$ cat src/rtl/combo_logic_sweep_ctrl_pkg.sv
// Shared types and sizes for the combinational-logic sweep controller.
// Each vector index is {A,B,C}, with A as the most significant bit.
package combo_sweep_pkg;
  localparam int N_VEC = 8;
  localparam int VEC_W = 3;

  typedef logic [VEC_W-1:0] vec_t;

  typedef enum logic [1:0] {
    IDLE   = 2'd0,
    SETTLE = 2'd1,
    SAMPLE = 2'd2,
    DONE   = 2'd3
  } state_t;
endpackage

$ cat src/rtl/combo_logic_sweep_ctrl_if.sv
// Bundle between the sweep controller (master) and the host/datapath side
// (slave): stimulus to the datapath, F back from it, and sweep results.
interface combo_sweep_if;
  import combo_sweep_pkg::*;

  logic               start;
  logic               F;
  logic               A;
  logic               B;
  logic               C;
  logic               busy;
  logic               done;
  logic               pass;
  logic [N_VEC-1:0]   truth_table;
  vec_t               fail_index;
  logic [3:0]         fail_count;

  modport master (
    input  start, F,
    output A, B, C, busy, done, pass, truth_table, fail_index, fail_count
  );

  modport slave (
    output start, F,
    input  A, B, C, busy, done, pass, truth_table, fail_index, fail_count
  );
endinterface

$ cat src/rtl/combo_logic_sweep_ctrl_settle_timer.sv
// Per-vector settle counter. It counts while enabled and flags the last
// settle cycle. A setting of 0 cycles behaves like 1.
module settle_timer #(
  parameter int SETTLE_CYCLES = 5
) (
  input  logic clk,
  input  logic rst_n,
  input  logic clear,
  input  logic en,
  output logic expire
);
  localparam int EFF = (SETTLE_CYCLES < 1) ? 1 : SETTLE_CYCLES;
  localparam int CW  = $clog2(EFF + 1);

  logic [CW-1:0] count_reg;

  always_ff @(posedge clk or negedge rst_n) begin
    if (!rst_n) begin
      count_reg <= '0;
    end else if (clear) begin
      count_reg <= '0;
    end else if (en) begin
      count_reg <= count_reg + CW'(1);
    end
  end

  assign expire = en && (count_reg == CW'(EFF - 1));
endmodule

$ cat src/rtl/combo_logic_sweep_ctrl.sv
// Built-in self-test sequencer: it walks {A,B,C} through 000..111, samples
// F at the end of each settle window, and grades the measured truth table.
module combo_logic_sweep_ctrl
  import combo_sweep_pkg::*;
#(
  parameter int               SETTLE_CYCLES = 5,
  parameter logic [N_VEC-1:0] EXPECTED      = 8'hE8
) (
  input  logic          clk,
  input  logic          rst_n,
  combo_sweep_if.master bus
);
  state_t           state_reg, state_next;
  vec_t             vec_reg, vec_next;
  logic [N_VEC-1:0] tt_reg, tt_next;
  vec_t             fidx_reg, fidx_next;
  logic [3:0]       fcnt_reg, fcnt_next;
  logic             expire;
  logic             mismatch;

  settle_timer #(.SETTLE_CYCLES(SETTLE_CYCLES)) u_timer (
    .clk    (clk),
    .rst_n  (rst_n),
    .clear  (state_reg != SETTLE),
    .en     (state_reg == SETTLE),
    .expire (expire)
  );

  assign mismatch = (bus.F != EXPECTED[vec_reg]);

  always_ff @(posedge clk or negedge rst_n) begin
    if (!rst_n) begin
      state_reg <= IDLE;
      vec_reg   <= '0;
      tt_reg    <= '0;
      fidx_reg  <= '0;
      fcnt_reg  <= '0;
    end else begin
      state_reg <= state_next;
      vec_reg   <= vec_next;
      tt_reg    <= tt_next;
      fidx_reg  <= fidx_next;
      fcnt_reg  <= fcnt_next;
    end
  end

  always_comb begin
    state_next = state_reg;
    vec_next   = vec_reg;
    tt_next    = tt_reg;
    fidx_next  = fidx_reg;
    fcnt_next  = fcnt_reg;
    case (state_reg)
      IDLE, DONE: begin
        if (bus.start) begin
          state_next = SETTLE;
          vec_next   = '0;
          tt_next    = '0;
          fidx_next  = '0;
          fcnt_next  = '0;
        end
      end
      SETTLE: begin
        if (expire) state_next = SAMPLE;
      end
      SAMPLE: begin
        tt_next[vec_reg] = bus.F;
        if (mismatch) begin
          // Only the first mismatch is recorded, so the lowest index wins.
          if (fcnt_reg == 4'd0) fidx_next = vec_reg;
          if (fcnt_reg != 4'(N_VEC)) fcnt_next = fcnt_reg + 4'd1;
        end
        if (vec_reg == vec_t'(N_VEC - 1)) begin
          state_next = DONE;
          vec_next   = '0;
        end else begin
          state_next = SETTLE;
          vec_next   = vec_reg + vec_t'(1);
        end
      end
      default: state_next = IDLE;
    endcase
  end

  assign bus.A           = vec_reg[2];
  assign bus.B           = vec_reg[1];
  assign bus.C           = vec_reg[0];
  assign bus.busy        = (state_reg == SETTLE) || (state_reg == SAMPLE);
  assign bus.done        = (state_reg == DONE);
  assign bus.pass        = (state_reg == DONE) && (fcnt_reg == 4'd0);
  assign bus.truth_table = tt_reg;
  assign bus.fail_index  = fidx_reg;
  assign bus.fail_count  = fcnt_reg;
endmodule
$ cat src/flat_wrapper.sv
// flat-port wrapper written by rule: the top's interface ports become plain ports
module combo_logic_sweep_ctrl_flat import combo_sweep_pkg::*;
#(
  parameter int               SETTLE_CYCLES = 5,
  parameter logic [N_VEC-1:0] EXPECTED      = 8'hE8
)
  (clk, rst_n, bus_start, bus_F, bus_A, bus_B, bus_C, bus_busy, bus_done, bus_pass, bus_truth_table, bus_fail_index, bus_fail_count);
  combo_sweep_if bus_i ();
  input  logic clk;
  input  logic rst_n;
  input wire logic [$bits(bus_i.start)-1:0] bus_start;
  input wire logic [$bits(bus_i.F)-1:0] bus_F;
  output wire logic [$bits(bus_i.A)-1:0] bus_A;
  output wire logic [$bits(bus_i.B)-1:0] bus_B;
  output wire logic [$bits(bus_i.C)-1:0] bus_C;
  output wire logic [$bits(bus_i.busy)-1:0] bus_busy;
  output wire logic [$bits(bus_i.done)-1:0] bus_done;
  output wire logic [$bits(bus_i.pass)-1:0] bus_pass;
  output wire logic [$bits(bus_i.truth_table)-1:0] bus_truth_table;
  output wire logic [$bits(bus_i.fail_index)-1:0] bus_fail_index;
  output wire logic [$bits(bus_i.fail_count)-1:0] bus_fail_count;
  assign bus_i.start = bus_start;
  assign bus_i.F = bus_F;
  assign bus_A = bus_i.A;
  assign bus_B = bus_i.B;
  assign bus_C = bus_i.C;
  assign bus_busy = bus_i.busy;
  assign bus_done = bus_i.done;
  assign bus_pass = bus_i.pass;
  assign bus_truth_table = bus_i.truth_table;
  assign bus_fail_index = bus_i.fail_index;
  assign bus_fail_count = bus_i.fail_count;
  combo_logic_sweep_ctrl #(.SETTLE_CYCLES(SETTLE_CYCLES), .EXPECTED(EXPECTED)) u_core (.clk(clk), .rst_n(rst_n), .bus(bus_i));
endmodule
$ cat config.mk
export PLATFORM = ihp-sg13g2
export DESIGN_NAME = combo_logic_sweep_ctrl_flat
export DESIGN_NICKNAME = d
export VERILOG_FILES = /design/src/rtl/combo_logic_sweep_ctrl_pkg.sv /design/src/rtl/combo_logic_sweep_ctrl_if.sv /design/src/rtl/combo_logic_sweep_ctrl_settle_timer.sv /design/src/rtl/combo_logic_sweep_ctrl.sv /design/src/flat_wrapper.sv
export SDC_FILE = /design/constraint.sdc
export NUM_CORES = 1
export LEC_CHECK = 0
export BUFFER_PORTS_ARGS = -buffer_cell sg13g2_buf_2
export CAP_MARGIN = 20
export CORE_MARGIN = 18
export CORE_UTILIZATION = 59
export DETAILED_ROUTE_END_ITERATION = 7
export PLACE_DENSITY = 0.82
export SYNTH_ARGS = -nofsm -noshare
export SYNTH_HDL_FRONTEND = slang
export SYNTH_HIERARCHICAL = 1
export SYNTH_SLANG_ARGS = --single-unit
$ cat constraint.sdc
create_clock -name clk -period 2.6 [get_ports clk]
set_input_delay 0.39 -clock clk [delete_from_list [all_inputs] [get_ports clk]]
set_output_delay 0.39 -clock clk [all_outputs]
set_load 0.005 [all_outputs]
==> results of run 1 <==
==> synth_stat cells <==
library cell   n  area, sq um
a22oi_1        3        32.55
nor4_1         1        10.89
and2_1         5        45.36
xnor2_1        1        14.52
nand3_1        6        54.43
and4_1         1        14.52
nor2_1         8        58.06
o21ai_1       25        226.8
buf_1          5        36.29
nand2b_1       5        45.36
nand2_1       16        116.1
a21oi_1        6        54.43
nor2b_1        5        45.36
and3_1         5        63.50
buf_8          1        23.59
inv_1          5        27.22
buf_2          3        27.22
a21o_1        11        139.7
dfrbpq_1      23         1127
or2_1          2        18.14
nor3_1         8        72.58
a221oi_1       1        14.52
xor2_1         2        29.03
==> worst max-delay path by stage <==
stage               depth (start not counted)                       end              start  slack [ns]
detailed placement                          6  u_core/bus.fail_index[2]              bus_F        1.10
CTS                                         6  u_core/bus.fail_index[1]  u_core/vec_reg[2]        1.14
global placement                            6  u_core/bus.fail_index[2]              bus_F        1.18
floorplan                                   5  u_core/bus.fail_count[3]              bus_F        1.50
finish                                      6  u_core/bus.fail_index[0]  u_core/vec_reg[2]        1.14
global route                                6  u_core/bus.fail_index[0]  u_core/vec_reg[2]        1.03
==> placed cells by master, fill, tap and decap left out <==
cell type,instances
nand2b_1,5
and4_1,1
a21o_1,11
a221oi_1,1
buf_2,29
nor2b_1,5
nor2_1,8
a22oi_1,3
o21ai_1,25
xnor2_1,1
inv_1,6
xor2_1,2
a21oi_1,6
dfrbpq_1,23
and3_1,5
nor4_1,1
and2_1,5
nand3_1,6
or2_1,2
nor3_1,8
buf_1,14
nand2_1,16
==> power by group through the flow <==
stage	Combinational, mW	Clock, mW	Sequential (mW)
2_1_floorplan	0.128	0	0.637
3_3_place_gp	0.212	0	0.639
3_5_place_dp	0.214	0	0.643
4_1_cts	0.216	0.117	0.631
5_1_grt	0.241	0.129	0.639
6_report	0.214	0.113	0.632
==> metrics by stage <==
| step | util, % | hold WS [ns] | instance area (sq um) | cells |
|---|---|---|---|---|
| floorplan | - | 0.2774 | 2297 | 148 |
| finish | 68.90 | 0.3071 | 2580 | 183 |
| global route | 68.90 | 0.3232 | 2580 | 183 |
| global placement | 67.54 | 0.2789 | 2529 | 177 |
| detailed placement | 67.54 | 0.2857 | 2529 | 177 |
| CTS | 68.90 | 0.3067 | 2580 | 183 |
==> cells by family after synthesis <==
logic type                share of synthesized area (%)
and+or+nand+nor                                   23.70
AOI/OAI and AO/OA                                 20.38
xor gates and xnor gates                          1.896
DFF                                               49.05
buffers and inverters                             4.977
==> layer usage <==
| layer | track usage (%) | part of all wire [%] | up-vias | wire length [um] |
|---|---|---|---|---|
| Metal1 | - | - | 599 | - |
| Metal2 | 15.52 | 49 | 512 | 1979 |
| Metal3 | 9.434 | 45 | 49 | 1800 |
| Metal4 | 0.5208 | 6.1 | 0 | 245 |
| Metal5 | 0 | 0 | - | 0 |
==> critical path: stages (launching register included) <==
cell and delay [ns]:
dfrbpq_1 0.23, buf_1 0.14, or2_1 0.15, a221oi_1 0.30
buf_1 0.23, and4_1 0.24, o21ai_1 0.08
==> layout make-up <==
class | count | area, sq um
clock buffer | 5 | 45.36
clock inverter | 1 | 5.443
fill | 176 | 1165
inverter | 5 | 27.22
multi-input combinational | 111 | 1056
sequential | 23 | 1127
timing repair buffer | 38 | 319.3
==> impl_metrics.env, run 1 <==
export IMPL_grt_use_total_pct=6.153
export IMPL_dieArea_sq_mm=0.009682
export IMPL_port_buffers=24
export IMPL_post_drt_wl_per_cell_um=22.00
export IMPL_grt_pass1_wl_um=6429
export IMPL_synthesis_nets=152
export IMPL_start_util_pct=61.34
export IMPL_largest_reg_flops=8
export IMPL_drv_fanout=0
export IMPL_vias_per_cell=6.339
export IMPL_first_global_vias=1114
export IMPL_drtAntennaViolNets=0
export IMPL_r2r_cells=6
export IMPL_drive_gt1_share_pct=15.85
export IMPL_cp_required_ns=2.68
export IMPL_max_vdd_ir_drop_uv=2090
export IMPL_min_from="u_core/bus.truth_table[7]"
export IMPL_nets=188
export IMPL_hold_viol_final=0
export IMPL_fmax_mhz=683.3
export IMPL_root_buffer="buf_2"
export IMPL_cts_sinks=23
export IMPL_finalWeightedCongestion=0.4587
export IMPL_grt_setup_unrepaired="false"
export IMPL_antenna_cells=0
export IMPL_cts_tree="done"
export IMPL_grt_max_degree=9
export IMPL_power_per_cell_area_mw_per_mm2=371.5
export IMPL_hold_path_cell_count=2
export IMPL_num_vias=1160
export IMPL_netlist_area_sq_mm=0.002297
export IMPL_setup_ws_ns=1.136
export IMPL_worst_hold_path_endpoint="u_core/bus.truth_table[7]"
export IMPL_die_x_um=98.40
export IMPL_skew_ns=0.01183
export IMPL_yosys_warnings=5
export IMPL_taps=0
export IMPL_p_leak_nw=87.49
export IMPL_core_area_sq_mm=0.003745
export IMPL_finalPower_mw=0.9584
export IMPL_r2r_setup_slack_ns=1.14
export IMPL_cts_buffers=5
export IMPL_drt_iter0_markers=89
export IMPL_die_y_um=98.40
export IMPL_drcViolationCount=0
export IMPL_timing_rr_end="u_core/bus.fail_index[0]"
export IMPL_pin_count=25
export IMPL_crit_path_max_fanout=8
export IMPL_worstSkewPairLatency_ns=0.20
export IMPL_yosysUniqueCellTypes=23
export IMPL_dr_pass1_iters=4
export IMPL_finalCritPeriodShare_pct=56.29
export IMPL_dp_slack_ns=1.102
export IMPL_cts_htree_levels=2
export IMPL_maxCapViolCount=0
export IMPL_tightestPinTransition_ns=0.3171
export IMPL_wirelength_um=4026
export IMPL_p_sw_share_pct=24.00
export IMPL_clockBufferDepth=2
export IMPL_endpoint_kind="register"
export IMPL_comb_power_share_pct=22.3
export IMPL_hpwl_um=3096
export IMPL_rows=16
export IMPL_cts_repair_resized=0
export IMPL_clock_power_share_pct=11.8
export IMPL_critPathLaunchType="register"
export IMPL_grt_overflow=0
export IMPL_antenna_found_initial=0
export IMPL_p_int_mw=0.7283
export IMPL_outcome="completed"
export IMPL_p_sw_mw=0.2300
export IMPL_arrival_ns=1.55
export IMPL_syn_to_final_growth_pct=12.32
export IMPL_slew_viol_final=0
export IMPL_synth_seq_area_share_pct=49.05
export IMPL_yosys_register_bits=23
export IMPL_tns_ns=0
export IMPL_clkTransAtPathRegs_ns=0.07
export IMPL_syn_inst=148
export IMPL_power_frac_seq_pct=65.9
export IMPL_synth_avg_cell_area_sq_um=15.52
export IMPL_slew_headroom_pct=87.35
export IMPL_setup_violations_final=0
export IMPL_path_class="register to register"
export IMPL_layout_min_cycle_time_ns=1.464
export IMPL_min_path_type="register to register"
export IMPL_cts_setup_buffers=0
export IMPL_r2r_start="u_core/vec_reg[2]"
export IMPL_cts_hold_buf=0
No activity file was read; power rests on OpenSTA's default activity.
==> run 2: changes to the inputs <==
- CORE_UTILIZATION: 59 -> 55
- PLACE_DENSITY: 0.82 -> 0.77
- clock period: 2.6 -> 1.45 ns (I/O delays scaled with it)
==> run 2 against run 1 <==
Net effect: final cell count increased by 0.55%; count of clock-buffer cells in the layout unchanged; largest power group unchanged; hold slack got worse by 0.064 ns; sequential share of layout area decreased by 0.15 points; global-route usage increased by 0.34 points; critical path depth decreased by 1; final area increased by 0.35%; register-to-register slack got worse by 0.98 ns; power increased by 80%; sequential power increased by 80%.
==> impl_metrics.env, run 2 (synthesized netlist as in run 1, its figures left out) <==
export IMPL_outcome="completed"
export IMPL_finalCritPeriodShare_pct=89.09
export IMPL_mostFrequentLayoutCells="30 x buf_2, 25 x o21ai_1, 23 x dfrbpq_1, 16 x nand2_1, 14 x buf_1"
export IMPL_crit_path_max_fanout=8
export IMPL_port_buffers=24
export IMPL_cts_hold_buf=0
export IMPL_grt_setup_unrepaired="false"
export IMPL_dr_pass1_iters=4
export IMPL_final_fill_count=204
export IMPL_clockBufferDepth=2
export IMPL_cts_setup_buffers=0
export IMPL_largest_reg_flops=8
export IMPL_endpoint_kind="register"
export IMPL_num_vias=1189
export IMPL_grt_use_total_pct=6.490
export IMPL_taps=0
export IMPL_slew_viol_final=0
export IMPL_drtAntennaViolNets=0
export IMPL_clkTransAtPathRegs_ns=0.07
export IMPL_hold_viol_final=0
export IMPL_hpwl_um=3265
export IMPL_dieArea_sq_mm=0.01013
export IMPL_layout_min_cycle_time_ns=1.292
export IMPL_final_common_cell="buf_2"
export IMPL_antenna_cells=0
export IMPL_cts_buffers=5
export IMPL_wirelength_um=4362
export IMPL_start_util_pct=59.05
export IMPL_rows=16
export IMPL_holdWs_ns=0.2430
export IMPL_cp_required_ns=1.51
export IMPL_critPathLaunchType="register"
export IMPL_fmax_mhz=774.1
export IMPL_die_x_um=100.6
export IMPL_first_global_vias=1127
export IMPL_final_util_pct=66.56
export IMPL_grt_pass1_wl_um=6984
export IMPL_path_class="register to register"
export IMPL_finalPower_mw=1.724
export IMPL_grt_overflow=0
export IMPL_finalWeightedCongestion=0.4704
export IMPL_root_buffer="buf_2"
export IMPL_cp_slowest_cell="a221oi_1"
export IMPL_drv_fanout=0
export IMPL_arrival_ns=1.36
export IMPL_slew_headroom_pct=87.31
export IMPL_drive_gt1_share_pct=16.30
export IMPL_nets=189
export IMPL_cts_sinks=23
export IMPL_crit_chain="or2_1, a221oi_1, buf_1, nand3_1, a22oi_1"
export IMPL_drt_iter0_markers=96
export IMPL_cts_tree="done"
export IMPL_cp_depth=5
export IMPL_die_y_um=100.6
export IMPL_maxCapViolCount=0
export IMPL_worstSkewPairLatency_ns=0.20
export IMPL_max_vdd_ir_drop_uv=7062
export IMPL_setup_violations_final=0
export IMPL_pin_count=25
export IMPL_cts_repair_resized=0
export IMPL_p_leak_nw=93.23
export IMPL_min_path_type="input port to async pin"
export IMPL_grt_max_degree=9
export IMPL_power_per_cell_area_mw_per_mm2=665.7
export IMPL_core_area_sq_mm=0.003890
export IMPL_tightestPinTransition_ns=0.3183
export IMPL_skew_ns=0.007069
export IMPL_tns_ns=0
export IMPL_cpPeakStageDelay_ns=0.29
export IMPL_crit_buf_inv=1
export IMPL_vias_per_cell=6.462
export IMPL_drcViolationCount=0
export IMPL_r2r_cells=5
export IMPL_cp_top_family="compound AO/OA/AOI/OAI gates"
export IMPL_post_drt_wl_per_cell_um=23.71
export IMPL_antenna_found_initial=0
export IMPL_cts_htree_levels=2
export IMPL_syn_to_final_growth_pct=12.72
## run 2: cell types whose count changed in the layout (fill, tap and decap cells not counted)
cell | previous run | this run
buf_2 | 29 | 30
## run 2: area by class of cell
cell class | count | area [sq um] | share of cell area [%]
clock buffers | 5 | 45.36 | 1.752
clock inverters | 1 | 5.443 | 0.2102
inverters | 5 | 27.22 | 1.051
multi-input cells | 111 | 1056 | 40.78
flip-flops and latches | 23 | 1127 | 43.52
repair buffers | 39 | 328.4 | 12.68
## run 2: power breakdown
part / internal, mW / switching (mW)
Combinational: 0.182 / 0.203
Sequential: 1.05 / 0.0856
Clock: 0.0711 / 0.128
Total: 1.31 / 0.417
## run 2: worst paths after layout
check / slack (ns) / from / end
max in group asynchronous: 0.89 / rst_n / u_core/bus.fail_count[1]
worst min register to register: 0.31 / u_core/bus.truth_table[7] / u_core/bus.truth_table[7]
worst max register to register: 0.16 / u_core/vec_reg[2] / u_core/bus.fail_count[2]
min in group clk: 0.26 / bus_start / u_core/state_reg[0]
worst max-delay path: 0.16 / u_core/vec_reg[2] / u_core/bus.fail_count[2]
worst min-delay path: 0.24 / rst_n / u_core/vec_reg[1]
## run 2: per-layer routing
layer / track usage (%) / wire length [um]
Metal4: 0 / 168
Metal2: 16.77 / 2306
Metal3: 10.02 / 1887
Metal5: 0 / 0
## run 2: metrics by stage
step                std cells  instance area, sq um  setup slack [ns]
global placement          178                  2538            0.2821
floorplan                 148                  2297            0.4291
finish                    184                  2589            0.1582
detailed placement        178                  2538            0.2256
global route              184                  2589           0.04126
CTS                       184                  2589            0.1728
==> run 3: changes to the inputs <==
- REMOVE_ABC_BUFFERS: unset -> 1
==> run 3 against run 2 <==
Net effect: count of clock-buffer cells in the layout did not move; core utilization barely moved; final area about the same; via count is 2.7% lower; critical endpoint is now u_core/bus.fail_count[0].
==> impl_metrics.env, run 3 (synthesized netlist as in run 1, its figures left out) <==
export IMPL_drcViolationCount=0
export IMPL_arrival_ns=1.32
export IMPL_die_y_um=100.6
export IMPL_pin_count=25
export IMPL_rows=16
export IMPL_cts_buffers=5
export IMPL_setup_violations_final=0
export IMPL_dp_cells=178
export IMPL_final_common_cell="buf_2"
export IMPL_layout_min_cycle_time_ns=1.229
export IMPL_vias_per_cell=6.288
export IMPL_cts_sinks=23
export IMPL_comb_power_share_pct=22.2
export IMPL_grt_pass1_wl_um=6933
export IMPL_tightestPinTransition_ns=0.3164
export IMPL_first_global_vias=1115
export IMPL_clkTransAtPathRegs_ns=0.07
export IMPL_power_frac_seq_pct=66.0
export IMPL_clockBufferDepth=2
export IMPL_hpwl_um=3337
export IMPL_nets=189
export IMPL_p_sw_mw=0.4181
export IMPL_dieArea_sq_mm=0.01013
export IMPL_maxCapViolCount=0
export IMPL_fmax_mhz=813.6
export IMPL_finalCritPeriodShare_pct=84.77
export IMPL_wirelength_um=4329
export IMPL_final_area_sq_mm=0.002587
export IMPL_syn_to_final_growth_pct=12.64
export IMPL_dr_pass1_iters=4
export IMPL_cts_setup_buffers=0
export IMPL_post_drt_wl_per_cell_um=23.53
export IMPL_tns_ns=0
export IMPL_worstSkewPairLatency_ns=0.21
export IMPL_finalWeightedCongestion=0.4566
export IMPL_power_per_cell_area_mw_per_mm2=666.5
export IMPL_holdWs_ns=0.2361
export IMPL_die_x_um=100.6
export IMPL_endpoint_kind="register"
export IMPL_port_buffers=24
export IMPL_path_class="register to register"
export IMPL_start_util_pct=59.05
export IMPL_drtAntennaViolNets=0
export IMPL_core_area_sq_mm=0.003890
export IMPL_grt_overflow=0
export IMPL_cts_tree="done"
export IMPL_largest_reg_flops=8
export IMPL_min_path_type="input port to register"
export IMPL_stdcell_count=184
export IMPL_critPathLaunchType="register"
export IMPL_antenna_cells=0
export IMPL_drv_fanout=0
export IMPL_skew_ns=0.008405
export IMPL_p_leak_nw=93.53
export IMPL_antenna_found_initial=0
export IMPL_grt_use_total_pct=6.436
export IMPL_num_vias=1157
export IMPL_hold_viol_final=0
export IMPL_place_area_sq_mm=0.002537
export IMPL_cts_hold_buf=0
export IMPL_cts_repair_resized=0
export IMPL_drt_iter0_markers=99
export IMPL_cp_required_ns=1.54
export IMPL_crit_path_max_fanout=8
export IMPL_p_int_mw=1.306
export IMPL_mostFrequentLayoutCells="29 x buf_2, 25 x o21ai_1, 23 x dfrbpq_1, 16 x nand2_1, 15 x buf_1"
export IMPL_clock_power_share_pct=11.8
export IMPL_grt_setup_unrepaired="false"
export IMPL_drive_gt1_share_pct=15.76
export IMPL_max_vdd_ir_drop_uv=8288
export IMPL_slew_viol_final=0
export IMPL_root_buffer="buf_2"
export IMPL_p_sw_share_pct=24.25
export IMPL_grt_max_degree=9
export IMPL_taps=0
export IMPL_cts_htree_levels=2
export IMPL_outcome="completed"
export IMPL_slew_headroom_pct=87.38
[run 3: through the flow]
stage | setup WS [ns] | total power [mW] | util [%]
finish | 0.2209 | 1.725 | 66.51
global route | 0.1073 | 1.818 | 66.51
CTS | 0.2249 | 1.738 | 66.51
detailed placement | 0.2528 | 1.547 | 65.21
global placement | 0.2821 | 1.526 | 65.21
floorplan | 0.1045 | 1.363 | -
[run 3: critical path, stage by stage, from the launching register on]
cell	delay [ns]
dfrbpq_1	0.24
or2_1	0.15
a221oi_1	0.28
buf_1	0.21
and3_1	0.16
a21o_1	0.07
[run 3: area by class of cell]
type                       instances  area, sq um
inverter                           5        27.22
clock buffer                       5        45.36
fill                             210         1303
sequential                        23         1127
timing repair buffer              39        326.6
multi-input combinational        111         1056
clock inverter                     1        5.443
[run 3: final timing paths]
path,startpoint,end,slack (ns),cells past startpoint
max,u_core/vec_reg[1],u_core/bus.fail_count[0],0.22,5
min,bus_start,u_core/state_reg[0],0.24,3
max reg2reg,u_core/vec_reg[1],u_core/bus.fail_count[0],0.22,5
min reg2reg,u_core/bus.truth_table[4],u_core/bus.truth_table[4],0.31,2
max in group asynchronous,rst_n,u_core/bus.fail_count[0],0.91,2
min in group asynchronous,rst_n,u_core/bus.truth_table[3],0.25,1
[run 3: power groups by stage]
stage | sequential [mW] | combinational (mW) | clock, mW
after CTS | 1.14 | 0.390 | 0.207
after floorplan | 1.15 | 0.213 | 0
after global routing | 1.15 | 0.436 | 0.230
final | 1.14 | 0.383 | 0.203
after global placement | 1.15 | 0.376 | 0
after detailed placement | 1.16 | 0.387 | 0
[run 3: metal layers]
metal | track usage, % | vias up | share of wire (%) | wire length [um]
Metal5 | 0 | - | 0 | 0
Metal4 | 0.3958 | 0 | 3.6 | 158
Metal3 | 9.040 | 33 | 42 | 1811
Metal2 | 17.42 | 523 | 54 | 2359
Metal1 | - | 601 | - | -
